File: config.mk
export PLATFORM = ihp-sg13g2
export DESIGN_NAME = dmg_lcd_capture
export DESIGN_NICKNAME = d
export VERILOG_FILES = /design/src/rtl/dmg_lcd_capture.sv
export SDC_FILE = /design/constraint.sdc
export NUM_CORES = 1
export LEC_CHECK = 0
export ABC_AREA = 1
export BUFFER_PORTS_ARGS = -buffer_cell sg13g2_buf_1
export CAP_MARGIN = 20
export CORE_MARGIN = 22
export CORE_UTILIZATION = 59
export CTS_BUF_LIST = sg13g2_buf_8
export CTS_CLUSTER_SIZE = 5
export DETAILED_ROUTE_END_ITERATION = 6
export PLACE_DENSITY = 0.83
export SYNTH_ARGS = -nofsm -noshare
export SYNTH_HDL_FRONTEND = slang
export SYNTH_SLANG_ARGS = --single-unit
File: constraint.sdc
create_clock -name clk -period 1.2 [get_ports clk]
set_input_delay 0.06 -clock clk [delete_from_list [all_inputs] [get_ports clk]]
set_output_delay 0.06 -clock clk [all_outputs]
set_load 0.02 [all_outputs]
File: src/rtl/dmg_lcd_capture.sv
// Captures the Game Boy LCD pixel stream into a double-buffered framebuffer.
// One bank is written while the other holds the last complete frame.
module dmg_lcd_capture #(
  parameter int H_PIXELS = 160,
  parameter int V_LINES  = 144
) (
  input  logic        clk,
  input  logic        rst,
  input  logic        lcd_pixel,
  input  logic [1:0]  lcd_color,
  input  logic        lcd_hsync,
  input  logic        lcd_vsync,
  input  logic        err_clr,
  output logic        fb_we,
  output logic [15:0] fb_addr,
  output logic [1:0]  fb_data,
  output logic        fb_rd_bank,
  output logic        frame_done,
  output logic [2:0]  err
);

  localparam int XW = $clog2(H_PIXELS + 1);
  localparam int YW = $clog2(V_LINES + 1);
  localparam logic [XW-1:0] X_MAX     = XW'(H_PIXELS);
  localparam logic [YW-1:0] Y_MAX     = YW'(V_LINES);
  localparam logic [14:0]   LINE_STEP = 15'(H_PIXELS);

  typedef enum logic {
    WAIT_FRAME,
    CAPTURE
  } state_t;

  state_t      state, state_n;
  logic [XW-1:0] x, x_n;
  logic [YW-1:0] y, y_n;
  logic [14:0] line_base, base_n;
  logic        wbank, wbank_n;
  logic        hsync_d, vsync_d;
  logic        we_n, done_n;
  logic [15:0] addr_n;
  logic [1:0]  data_n;
  logic [2:0]  err_set, err_n;
  logic        hs_rise, vs_rise;

  assign hs_rise    = lcd_hsync & ~hsync_d;
  assign vs_rise    = lcd_vsync & ~vsync_d;
  assign fb_rd_bank = ~wbank;

  always_ff @(posedge clk or negedge rst) begin
    if (!rst) state <= WAIT_FRAME;
    else      state <= state_n;
  end

  // A vsync edge always wins: it closes the frame and discards any coincident pixel.
  always_comb begin
    state_n = state;
    x_n     = x;
    y_n     = y;
    base_n  = line_base;
    wbank_n = wbank;
    we_n    = 1'b0;
    addr_n  = fb_addr;
    data_n  = fb_data;
    done_n  = 1'b0;
    err_set = 3'b000;
    case (state)
      WAIT_FRAME: begin
        if (vs_rise) begin
          state_n = CAPTURE;
          x_n     = '0;
          y_n     = '0;
          base_n  = '0;
        end
      end
      CAPTURE: begin
        if (vs_rise) begin
          if (y == Y_MAX) begin
            done_n  = 1'b1;
            wbank_n = ~wbank;
          end else begin
            err_set[2] = 1'b1;
          end
          x_n    = '0;
          y_n    = '0;
          base_n = '0;
        end else begin
          if (lcd_pixel) begin
            if (y >= Y_MAX) begin
              err_set[1] = 1'b1;
            end else if (x >= X_MAX) begin
              err_set[0] = 1'b1;
            end else begin
              we_n   = 1'b1;
              addr_n = {wbank, line_base + 15'(x)};
              data_n = lcd_color;
              x_n    = x + XW'(1);
            end
          end
          // Line advance follows the pixel so a coincident pixel lands on the old line.
          if (hs_rise) begin
            x_n = '0;
            if (y < Y_MAX) begin
              y_n    = y + YW'(1);
              base_n = line_base + LINE_STEP;
            end
          end
        end
      end
    endcase
    err_n = err_clr ? 3'b000 : (err | err_set);
  end

  always_ff @(posedge clk or negedge rst) begin
    if (!rst) begin
      x          <= '0;
      y          <= '0;
      line_base  <= '0;
      wbank      <= 1'b0;
      hsync_d    <= 1'b0;
      vsync_d    <= 1'b0;
      fb_we      <= 1'b0;
      fb_addr    <= '0;
      fb_data    <= '0;
      frame_done <= 1'b0;
      err        <= '0;
    end else begin
      x          <= x_n;
      y          <= y_n;
      line_base  <= base_n;
      wbank      <= wbank_n;
      hsync_d    <= lcd_hsync;
      vsync_d    <= lcd_vsync;
      fb_we      <= we_n;
      fb_addr    <= addr_n;
      fb_data    <= data_n;
      frame_done <= done_n;
      err        <= err_n;
    end
  end

endmodule

File: ihp-sg13g2_excerpts/config.mk
# From ihp-sg13g2/config.mk (excerpt)
# The design's config.mk overrides what is set with ?=.
export DONT_USE_CELLS += \
sg13g2_lgcp_1 \
sg13g2_sighold \
sg13g2_slgcp_1 \
sg13g2_dfrbp_2
export CORE_MARGIN ?= 17.5
export PLACE_DENSITY ?= 0.65
export MIN_ROUTING_LAYER    ?= Metal2
export MAX_ROUTING_LAYER    ?= Metal5
File: ihp-sg13g2_excerpts/tech.lef
# From ihp-sg13g2/lef/sg13g2_tech.lef (excerpt)
LAYER Metal2
  TYPE ROUTING ;
  DIRECTION VERTICAL ;
  PITCH 0.48 ;
  WIDTH 0.20 ;
END Metal2
LAYER Metal3
  TYPE ROUTING ;
  DIRECTION HORIZONTAL ;
  PITCH 0.42 ;
  WIDTH 0.20 ;
END Metal3
LAYER Metal4
  TYPE ROUTING ;
  DIRECTION VERTICAL ;
  PITCH 0.48 ;
  WIDTH 0.20 ;
END Metal4
LAYER Metal5
  TYPE ROUTING ;
  DIRECTION HORIZONTAL ;
  PITCH 0.42 ;
  WIDTH 0.20 ;
END Metal5
# From ihp-sg13g2/lef/sg13g2_stdcell.lef (excerpt)
SITE CoreSite
  CLASS CORE ;
  SIZE 0.48 BY 3.78 ;
END CoreSite
File: ihp-sg13g2_excerpts/setRC.tcl
# From ihp-sg13g2/setRC.tcl (excerpt)
# Resistance in kohm and capacitance in pF, per um of wire. Final timing uses extracted values instead.
set_layer_rc -layer Metal2 -resistance 2.53519E-03 -capacitance 1.69121E-04
set_layer_rc -layer Metal3 -resistance 1.54329E-03 -capacitance 1.82832E-04
set_layer_rc -layer Metal4 -resistance 6.31424E-04 -capacitance 1.66454E-04
set_layer_rc -layer Metal5 -resistance 6.84051E-04 -capacitance 8.57431E-05
set_wire_rc -signal -resistance 2.07259E-03 -capacitance 1.73072E-04
set_wire_rc -clock -resistance 2.48603E-03 -capacitance 1.44812E-04
File: ihp-sg13g2_excerpts/cells.lib
/* Excerpt of the cell library that the flow read, with its values unchanged. Cells: for some kinds
   of gate, the type with the most total area after synthesis of the first run. Some cells of the
   worst setup path after synthesis of the first run are included. Some of that path's arcs have
   their delay table, with only the index points near the path's slews and loads. Where several
   tables fit an arc's edges, the slowest sets its delay; tables that set no delay on this path are
   left out. The other tables are samples, cut to their first index points. Other cells, attributes
   and tables are omitted. */
/* ihp-sg13g2/lib/sg13g2_stdcell_typ_1p20V_25C.lib */
library (sg13g2_stdcell_typ_1p20V_25C) {
  delay_model : table_lookup;
  capacitive_load_unit (1,pf);
  leakage_power_unit : "1pW";
  time_unit : "1ns";
  voltage_unit : "1V";
  nom_temperature : 25;
  nom_voltage : 1.2;
  operating_conditions (sg13g2_stdcell_typ_1p20V_25C) {
    process : 1;
    temperature : 25;
    voltage : 1.2;
  }
  lu_table_template (TIMING_DELAY_7x7ds1) {
    variable_1 : input_net_transition;
    variable_2 : total_output_net_capacitance;
  }
  power_lut_template (passive_POWER_7x1ds1) {
    variable_1 : input_transition_time;
  }
  cell (sg13g2_a21oi_1) {
    area : 9.072;
    cell_leakage_power : 114.477;
    pin (Y) {
      direction : "output";
      function : "!((A1*A2)+B1)";
      max_capacitance : 0.3;
    }
    pin (A1) {
      direction : "input";
      capacitance : 0.00301392;
      rise_capacitance : 0.00298592;
      fall_capacitance : 0.00304192;
    }
    pin (A2) {
      direction : "input";
      capacitance : 0.00304949;
      rise_capacitance : 0.00309582;
      fall_capacitance : 0.00300316;
    }
    pin (B1) {
      direction : "input";
      capacitance : 0.00287829;
      rise_capacitance : 0.0029488;
      fall_capacitance : 0.00280779;
    }
  }
  cell (sg13g2_a21oi_2) {
    area : 14.5152;
    pin (Y) {
      direction : "output";
      function : "!((A1*A2)+B1)";
      max_capacitance : 0.6;
      timing () {
        related_pin : "A1";
        timing_sense : negative_unate;
        timing_type : combinational;
        cell_fall (TIMING_DELAY_7x7ds1) {
          index_1 ("0.0186, 0.0966");
          index_2 ("0.001, 0.0468");
          values ( \
            "0.0360945, 0.133629", \
            "0.0637239, 0.17566" \
          );
        }
      }
    }
    pin (A1) {
      direction : "input";
      capacitance : 0.00581304;
      rise_capacitance : 0.00575811;
      fall_capacitance : 0.00586796;
    }
    pin (A2) {
      direction : "input";
      capacitance : 0.00608028;
      rise_capacitance : 0.00617136;
      fall_capacitance : 0.0059892;
    }
    pin (B1) {
      direction : "input";
      capacitance : 0.00564011;
      rise_capacitance : 0.00578165;
      fall_capacitance : 0.00549856;
    }
  }
  cell (sg13g2_buf_8) {
    area : 23.5872;
    pin (X) {
      direction : "output";
      function : "A";
      max_capacitance : 2.4;
      timing () {
        related_pin : "A";
        timing_sense : positive_unate;
        timing_type : combinational;
        cell_rise (TIMING_DELAY_7x7ds1) {
          index_1 ("0.0186, 0.0966");
          index_2 ("0.001, 0.1872, 0.312");
          values ( \
            "0.0558704, 0.128711, 0.172578", \
            "0.0936785, 0.167695, 0.211413" \
          );
        }
      }
    }
    pin (A) {
      direction : "input";
      capacitance : 0.00856578;
      rise_capacitance : 0.00870885;
      fall_capacitance : 0.00842272;
    }
  }
  cell (sg13g2_dfrbpq_1) {
    area : 48.9888;
    cell_leakage_power : 510.516;
    pin (Q) {
      direction : "output";
      function : "IQ";
      max_capacitance : 0.3;
      timing () {
        related_pin : "CLK";
        timing_sense : non_unate;
        timing_type : rising_edge;
        cell_fall (TIMING_DELAY_7x7ds1) {
          index_1 ("0.0186, 0.0966");
          index_2 ("0.001, 0.0234");
          values ( \
            "0.154285, 0.209118", \
            "0.191894, 0.246853" \
          );
        }
      }
    }
    pin (CLK) {
      direction : "input";
      capacitance : 0.00276968;
      rise_capacitance : 0.00296935;
      fall_capacitance : 0.00253673;
      internal_power () {
        rise_power (passive_POWER_7x1ds1) {
          index_1 ("0.0186, 0.0966, 0.174");
          values ( \
            "0.0110468, 0.0106605, 0.0106869" \
          );
        }
      }
    }
    pin (D) {
      direction : "input";
      capacitance : 0.00141962;
      rise_capacitance : 0.00140953;
      fall_capacitance : 0.00142972;
    }
    pin (RESET_B) {
      direction : "input";
      capacitance : 0.00508666;
      rise_capacitance : 0.00509659;
      fall_capacitance : 0.00507838;
    }
    ff (IQ,IQN) {
      clear : "RESET_B'";
      clocked_on : "CLK";
      next_state : "D";
    }
  }
  cell (sg13g2_inv_1) {
    area : 5.4432;
    cell_leakage_power : 63.0032;
    pin (Y) {
      direction : "output";
      function : "!(A)";
      max_capacitance : 0.3;
    }
    pin (A) {
      direction : "input";
      capacitance : 0.00286745;
      rise_capacitance : 0.0029192;
      fall_capacitance : 0.00281571;
    }
  }
  cell (sg13g2_mux2_1) {
    area : 18.144;
    pin (X) {
      direction : "output";
      function : "(!S*A0)+(S*A1)";
      max_capacitance : 0.3;
      timing () {
        related_pin : "S";
        timing_sense : negative_unate;
        timing_type : combinational;
        when : "(A0 * !A1)";
        cell_fall (TIMING_DELAY_7x7ds1) {
          index_1 ("0.0186, 0.0966, 0.174");
          index_2 ("0.001, 0.0234, 0.039");
          values ( \
            "0.138607, 0.204684, 0.240811", \
            "0.171992, 0.237997, 0.274246", \
            "0.193266, 0.259153, 0.295551" \
          );
        }
      }
    }
    pin (A0) {
      direction : "input";
      capacitance : 0.00278055;
      rise_capacitance : 0.00282301;
      fall_capacitance : 0.00273808;
    }
    pin (A1) {
      direction : "input";
      capacitance : 0.00288461;
      rise_capacitance : 0.0029269;
      fall_capacitance : 0.00284232;
    }
    pin (S) {
      direction : "input";
      capacitance : 0.00505031;
      rise_capacitance : 0.00509659;
      fall_capacitance : 0.00500403;
    }
  }
  cell (sg13g2_nand2_1) {
    area : 7.2576;
    cell_leakage_power : 81.2456;
    pin (Y) {
      direction : "output";
      function : "!(A*B)";
      max_capacitance : 0.3;
    }
    pin (A) {
      direction : "input";
      capacitance : 0.00288593;
      rise_capacitance : 0.00292764;
      fall_capacitance : 0.00284422;
    }
    pin (B) {
      direction : "input";
      capacitance : 0.00297812;
      rise_capacitance : 0.00309603;
      fall_capacitance : 0.0028602;
    }
  }
  cell (sg13g2_nand2_2) {
    area : 10.8864;
    pin (Y) {
      direction : "output";
      function : "!(A*B)";
      max_capacitance : 0.6;
      timing () {
        related_pin : "A";
        timing_sense : negative_unate;
        timing_type : combinational;
        cell_fall (TIMING_DELAY_7x7ds1) {
          index_1 ("0.0186, 0.0966, 0.174");
          index_2 ("0.001, 0.0468, 0.078");
          values ( \
            "0.027759, 0.128487, 0.194985", \
            "0.0486642, 0.169885, 0.237191", \
            "0.0604594, 0.205843, 0.277278" \
          );
        }
      }
    }
    pin (A) {
      direction : "input";
      capacitance : 0.00559162;
      rise_capacitance : 0.00568422;
      fall_capacitance : 0.00549903;
    }
    pin (B) {
      direction : "input";
      capacitance : 0.00571313;
      rise_capacitance : 0.00595231;
      fall_capacitance : 0.00547395;
    }
  }
  cell (sg13g2_nor2_1) {
    area : 7.2576;
    cell_leakage_power : 82.9235;
    pin (Y) {
      direction : "output";
      function : "!(A+B)";
      max_capacitance : 0.3;
    }
    pin (A) {
      direction : "input";
      capacitance : 0.00304068;
      rise_capacitance : 0.00301218;
      fall_capacitance : 0.00306918;
    }
    pin (B) {
      direction : "input";
      capacitance : 0.00291906;
      rise_capacitance : 0.00299277;
      fall_capacitance : 0.00284534;
    }
  }
  cell (sg13g2_nor2_2) {
    area : 10.8864;
    pin (Y) {
      direction : "output";
      function : "!(A+B)";
      max_capacitance : 0.3;
      timing () {
        related_pin : "B";
        timing_sense : negative_unate;
        timing_type : combinational;
        cell_rise (TIMING_DELAY_7x7ds1) {
          index_1 ("0.0186, 0.0966");
          index_2 ("0.001, 0.0234, 0.039");
          values ( \
            "0.0310609, 0.0993172, 0.144975", \
            "0.0515849, 0.133242, 0.179925" \
          );
        }
      }
    }
    pin (A) {
      direction : "input";
      capacitance : 0.00580332;
      rise_capacitance : 0.0057576;
      fall_capacitance : 0.00584904;
    }
    pin (B) {
      direction : "input";
      capacitance : 0.00560432;
      rise_capacitance : 0.00575112;
      fall_capacitance : 0.00545751;
    }
  }
}
# The excerpt's cells in the synthesized netlist of the first run
synth_cell_usage:
  columns: ["cell", "n", "area_um2"]
  rows:
  - ["dfrbpq_1", 53, 2596.4]
  - ["nand2_1", 52, 377.4]
  - ["a21oi_1", 25, 226.8]
  - ["inv_1", 35, 190.5]
  - ["nor2_1", 25, 181.4]
  - ["buf_8", 4, 94.3]
  - ["mux2_1", 5, 90.7]
  - ["nor2_2", 8, 87.1]
  - ["nand2_2", 5, 54.4]
  - ["a21oi_2", 2, 29.0]
  - ["other types (15)", 69, 676.7]
  - ["total", 283, 4604.9]

# Worst setup path after synthesis of the first run, arc by arc
# No wires, ideal clock.
synth_launch:
  path_type: "register to register"
  launch_clk_at_ns: 0.0000
synth_path_arcs:
  columns: ["cell", "pins", "edges", "in_slew_ns", "output_load_pF", "arc_delay_ns", "out_arrival_ns"]
  rows:
  - ["dfrbpq_1", "CLK to Q", "rise to fall", 0.0000, 0.0148, 0.1791, 0.1791]
  - ["nor2_2", "A to Y", "fall to rise", 0.0540, 0.0058, 0.0649, 0.2440]
  - ["a21oi_2", "A1 to Y", "rise to fall", 0.0480, 0.0085, 0.0634, 0.3074]
  - ["nor2b_1", "A to Y", "fall to rise", 0.0492, 0.0088, 0.0920, 0.3994]
  - ["nand2_2", "A to Y", "rise to fall", 0.0946, 0.0197, 0.0975, 0.4969]
  - ["nor2_2", "B to Y", "fall to rise", 0.0803, 0.0087, 0.0744, 0.5714]
  - ["buf_8", "A to X", "rise to rise", 0.0638, 0.0500, 0.0972, 0.6685]
  - ["buf_8", "A to X", "rise to rise", 0.0398, 0.0324, 0.0785, 0.7470]
  - ["mux2_1", "S to X", "rise to fall", 0.0304, 0.0014, 0.1449, 0.8919]
synth_path_end:
  arrival_time_ns: 0.8919
  required_time_ns: 1.0779
  slack_ns: 0.1860

==> flow_metrics.tcl, run 1 <==
set metrics [dict create \
    outcome "complete, no violations" \
    antenna_found_initial 0 \
    multi_input_area_mm2 0.00171 \
    min_path_cells 2 \
    setup_viol 0 \
    drv_fanout 0 \
    synth.area.top_cells "dfrbpq_1, nand2_1, a21oi_1" \
    hold_end "err[0]$_DFF_PN0_" \
    critical_path_class "flop to flop" \
    crit_slowest_cell "dfrbpq_1" \
    final_antenna_net_count 0 \
    period_minus_slack_ns 1.11 \
    worst_ep_required_time_ns 1.26 \
    synth.cell_area_mm2 0.00460 \
    dp_cells 332 \
    fin_tns_setup_ns 0 \
    rows 23 \
    slew_headroom_pct 90.8 \
    worst_slew_pin_slew_ns 0.231 \
    cts_tree "done" \
    path_clk_slew_ns 0.03 \
    overflow 0 \
    grt_pass1_vias 1988 \
    crit_fanout 5 \
    dpl_cell_area_mm2 0.00490 \
    wirelength_mm 7.31 \
    min_from "err_clr" \
    reg2reg_to "x[6]$_DFFE_PN0P_" \
    r2r_cells 9 \
    die-area_mm2 0.0175 \
    die_h_um 132 \
    crit_chain "nand2_1 -> inv_1 -> nand3_1 -> nor2_2 -> inv_1 -> nor2_2 -> a21oi_1 -> nand2_1 -> nand2_1" \
    hold-worst-slack_ns 0.0309 \
    stdcell_area_mm2 0.00528 \
    drt_iter0_drc 111 \
    seq_area_mm2 0.00260 \
    ys_ff_latch 53 \
    fin_util_pct 69.1 \
    cp.arrival_ns 1.16 \
    coreArea_mm2 0.00764 \
    first_pass_iters 4 \
    r2r_start "x[0]$_DFFE_PN0P_" \
    vias 1990 \
    max_freq_mhz 904 \
    portBuffers 31 \
    nFillCells 356 \
    path_buf_inv 2 \
    clock-sinks 53 \
    leakagePower_nw 177 \
    synth_top_area_share_pct 56.4 \
    cts-htree-levels 3 \
    synth.top_cells.by_count "dfrbpq_1, nand2_1, inv_1" \
    viasPerCell 5.64 \
    power_density_mw_per_mm2 846 \
    die_x_um 132 \
    min_period_over_period_pct 92.2 \
    drive_gt1_share_pct 12.5 \
    ys_types 25 \
    routabilityCongestion 0.501 \
    critPathLaunchType "flop" \
    pin_count 32 \
    hold_viol 0 \
    crit_path_frequent_cell "nand2_1" \
    drc 0 \
    fin_skew_ns 0.00275 \
    critPathTopFamily "simple AND/OR/NAND/NOR gates" \
    syn_area_per_cell_um2 16.3 \
    synth_fp_nets 291 \
    grt_pass1_wl_mm 11.8 \
    synth_ff_type "dfrbpq_1" \
    clock_path_buffers 2 \
    routedWlPerCell_um 20.7 \
    initial_core_util_pct 60.3 \
    rsz0062_at_grt "true" \
    synth.yosys.warnings 1 \
    grt_max_degree 9 \
    dpl.hpwl_mm 5.63 \
    root_buffer "buf_8" \
    clkLatencyLatePin_ns 0.17 \
    diodes 0 \
    yosysSeqAreaShare_pct 56.4 \
    hp-class "primary input to flop" \
    endpoint_kind "flop" \
    critPathLaunch "x[0]$_DFFE_PN0P_" \
    netlist_instances 283 \
    report.final.slew_viol_count 0 \
    cp_slowest_stage_delay_ns 0.22 \
    cap_viol_max_count 0 \
    yosysMostFrequentCell "dfrbpq_1" \
    cts_made_buffers 9 \
    fin_nets 360 \
    yosys.area.top_type "dfrbpq_1" \
    taps 0 \
    vdd_drop_max_v 0.00833 \
    rrSetupSlack_ns 0.09 \
    grt_usage_pct 5.83 \
    syn_to_final_growth_pct 14.6 \
    finalNonFillerCells 353 \
]
[layout by cell type (no fill, tap or decap)]
cell and count:
dfrbpq_1 53, mux2_1 5, inv_2 3, nand3b_1 2, nor4_1 2, buf_4 2, nand2_2 6, nand2b_1 5
nand3_1 14, buf_8 11, nor2b_1 5, nor3_2 1, nand2b_2 1, a21oi_2 2, nor2b_2 4, o21ai_1 16
nor3_1 8, buf_1 54, a22oi_1 1, nand2_1 51, buf_2 3, dlygate4sd3_1 2, nor2_1 22, xnor2_1 3
nand4_1 2, or2_1 1, a21oi_1 25, nor2_2 11, inv_1 38
[power by group]
group	total [mW]	switching (mW)	internal (mW)
Clock	0.961	0.401	0.559
Combinational	0.629	0.378	0.250
Sequential	2.88	0.120	2.76
Total	4.47	0.899	3.57
[timing repair]
| item | in CTS | in global routing |
|---|---|---|
| setup endpoints to repair | 0 | 34 |
| hold endpoints to repair | 2 | 0 |
| resized for setup | 0 | 8 |
| setup buffers | 0 | 7 |
| hold buffers | 2 | 0 |
[worst max path at each step]
| stage | to | slack, ns | cells past startpoint |
|---|---|---|---|
| final | x[6]$_DFFE_PN0P_ | 0.09 | 9 |
| after global routing | x[6]$_DFFE_PN0P_ | -0.01 | 9 |
| after CTS | fb_addr[9]$_DFFE_PN0P_ | 0.01 | 9 |
| after detailed placement | fb_addr[9]$_DFFE_PN0P_ | 0.02 | 9 |
| after global placement | fb_addr[11]$_DFFE_PN0P_ | 0.03 | 9 |
| after floorplan | fb_addr[2]$_DFFE_PN0P_ | 0.19 | 8 |
[cell families (layout without fill, tap and decap cells)]
logic type,Yosys count,after routing,share of synthesized area (%)
buffers and inverters,43,113,6.97
and+or+nand+nor,135,135,24.8
DFF,53,53,56.4
AOI/OAI and AO/OA,44,44,8.94
muxes,5,5,1.97
xor gates and xnor gates,3,3,0.946
[layer usage]
metal,track usage (%),wire length [um],vias to the layer above
Metal2,15.7,4190,862
Metal1,-,-,1092
Metal4,0,151,0
Metal5,0,0,-
Metal3,8.56,2970,36
[layout make-up]
| class | instances | share of cell area [%] |
|---|---|---|
| clock buffers | 9 | 4.02 |
| flip-flops and latches | 53 | 49.2 |
| repair buffers | 63 | 10.0 |
| clock inverters | 3 | 0.309 |
| inverters | 38 | 4.02 |
| multi-input cells | 187 | 32.4 |
[registers in the layout (all words and copies together), names as in the netlist]
register	cells
x	8
fb_data	2
fb_we	1
hsync_d	1
vsync_d	1
fb_addr	16
state	1
frame_done	1
y	8
wbank	1
err	3
line_base	10
[per-stage QoR]
| stage | worst slack, ns | power (mW) |
|---|---|---|
| after floorplan | 0.186 | 3.29 |
| after global placement | 0.0349 | 3.47 |
| after detailed placement | 0.0214 | 3.49 |
| after CTS | 0.0119 | 4.47 |
| after global routing | -0.0143 | 4.64 |
| final | 0.0935 | 4.47 |
No activity file was read; power rests on OpenSTA's default activity.
==> inputs of run 2 (changes only) <==
--- a/config.mk
+++ b/config.mk
@@ -14,6 +14,7 @@
 export CTS_CLUSTER_SIZE = 5
 export DETAILED_ROUTE_END_ITERATION = 6
 export PLACE_DENSITY = 0.83
+export RECOVER_POWER = 50
 export SYNTH_ARGS = -nofsm -noshare
 export SYNTH_HDL_FRONTEND = slang
 export SYNTH_SLANG_ARGS = --single-unit
==> flow_metrics.tcl, run 2 (synthesized netlist as in run 1, its figures left out) <==
set metrics [dict create \
    outcome "complete, no violations" \
    cts_made_buffers 9 \
    viasPerCell 5.65 \
    grt_pass1_vias 1988 \
    fin_nets 360 \
    cp_slowest_stage_delay_ns 0.22 \
    dpl_cell_area_mm2 0.00490 \
    clock_path_buffers 2 \
    crit_path_frequent_cell "nand2_1" \
    period_minus_slack_ns 1.11 \
    rsz0062_at_grt "true" \
    largestRegisters "fb_addr x16, line_base x10" \
    crit_fanout 5 \
    crit_chain "nand2_1 -> inv_1 -> nand3_1 -> nor2_2 -> inv_1 -> nor2_2 -> a21oi_1 -> nand2_1 -> nand2_1" \
    fin_skew_ns 0.00274 \
    largest-register "fb_addr" \
    clkLatencyLatePin_ns 0.17 \
    path_clk_slew_ns 0.03 \
    layout_setup_ws_ns 0.0948 \
    route.metal3.wl_mm 2.99 \
    pin_count 32 \
    leakagePower_nw 177 \
    die_h_um 132 \
    power_density_mw_per_mm2 847 \
    cts_tree "done" \
    worst_slew_pin_slew_ns 0.231 \
    setup_viol 0 \
    final_common_cell "buf_1" \
    hp-class "primary input to flop" \
    wl_metal4_um 200 \
    cp.arrival_ns 1.16 \
    worst_ep_required_time_ns 1.26 \
    root_buffer "buf_8" \
    overflow 0 \
    min_period_over_period_pct 92.1 \
    grt_max_degree 9 \
    wirelength_mm 7.29 \
    stdcell_area_mm2 0.00527 \
    diodes 0 \
    report.final.slew_viol_count 0 \
    drive_gt1_share_pct 11.9 \
    drt_iter0_drc 111 \
    rows 23 \
    max_freq_mhz 905 \
    first_pass_iters 4 \
    routedWlPerCell_um 20.7 \
    syn_to_final_growth_pct 14.5 \
    cap_viol_max_count 0 \
    dpl.hpwl_mm 5.63 \
    final_antenna_net_count 0 \
    metal2Wirelength_mm 4.10 \
    portBuffers 31 \
    die-area_mm2 0.0175 \
    critPathLaunchType "flop" \
    vdd_drop_max_v 0.00833 \
    drc 0 \
    slew_headroom_pct 90.8 \
    taps 0 \
    critical_path_class "flop to flop" \
    initial_core_util_pct 60.3 \
    die_x_um 132 \
    drv_fanout 0 \
    cts-htree-levels 3 \
    final_cell_mix "buf_1, dfrbpq_1, nand2_1, inv_1, a21oi_1" \
    routabilityCongestion 0.501 \
    largest_reg_flops 16 \
    crit_slowest_cell "dfrbpq_1" \
    vias 1994 \
    clock-sinks 53 \
    antenna_found_initial 0 \
    grt_usage_pct 5.83 \
    grt_pass1_wl_mm 11.8 \
    coreArea_mm2 0.00764 \
    pre_cts_slack_ns 0.0214 \
    hold_viol 0 \
    endpoint_kind "flop" \
]
run 2: path summary, 6_finish.rpt:
kind / from / end / slack (ns) / cells past startpoint
max: x[0]$_DFFE_PN0P_ / x[6]$_DFFE_PN0P_ / 0.09 / 9
min: err_clr / err[0]$_DFF_PN0_ / 0.03 / 2
max reg2reg: x[0]$_DFFE_PN0P_ / x[6]$_DFFE_PN0P_ / 0.09 / 9
min reg2reg: fb_addr[11]$_DFFE_PN0P_ / fb_addr[11]$_DFFE_PN0P_ / 0.29 / 2
max in group asynchronous: rst / y[3]$_DFFE_PN0P_ / 0.52 / 3
min in group asynchronous: rst / fb_data[1]$_DFFE_PN0P_ / 0.19 / 1
run 2: stage by stage:
step / utilization (%) / setup TNS [ns] / hold slack [ns] / std cells / power, mW
global placement: 64.2 / 0 / 0.161 / 332 / 3.47
CTS: 67.6 / 0 / 0.0261 / 346 / 4.47
finish: 69.0 / 0 / 0.0309 / 353 / 4.47
global route: 69.0 / -0.0179 / 0.0332 / 353 / 4.63
floorplan: - / 0 / 0.0922 / 283 / 3.29
detailed placement: 64.2 / 0 / 0.161 / 332 / 3.49
run 2: what timing repair did:
item,CTS,global route
hold endpoints to repair,2,0
setup buffers,0,7
hold buffers,2,0
gates resized for setup,0,8
setup endpoints to repair,0,34
run 2: power breakdown:
part           switching, mW  internal, mW
Combinational          0.377         0.250
Sequential             0.121          2.76
Clock                  0.401         0.559
Total                  0.900          3.57
run 2: critical path, delay by kind of cell (launching register included):
kind | cells | cell delay [ns]
AND/OR/NAND/NOR | 6 | 0.52
flip-flops | 1 | 0.22
buffers and inverters | 2 | 0.16
AO/OA/AOI/OAI | 1 | 0.10
run 2: per-layer routing:
metal   vias up  GRT usage (%)  share of wire [%]
Metal2      869           15.7                 56
Metal4        0              0                2.7
Metal1     1094              -                  -
Metal3       31           8.56                 41
Metal5        -              0                  0
run 2: final cells by class:
| class | count | area [um2] |
|---|---|---|
| Sequential cell | 53 | 2600 |
| Fill cell | 356 | 2360 |
| Multi-Input combinational cell | 187 | 1710 |
| Timing Repair Buffer | 63 | 524 |
| Clock buffer | 9 | 212 |
| Inverter | 38 | 212 |
| Clock inverter | 3 | 16.3 |
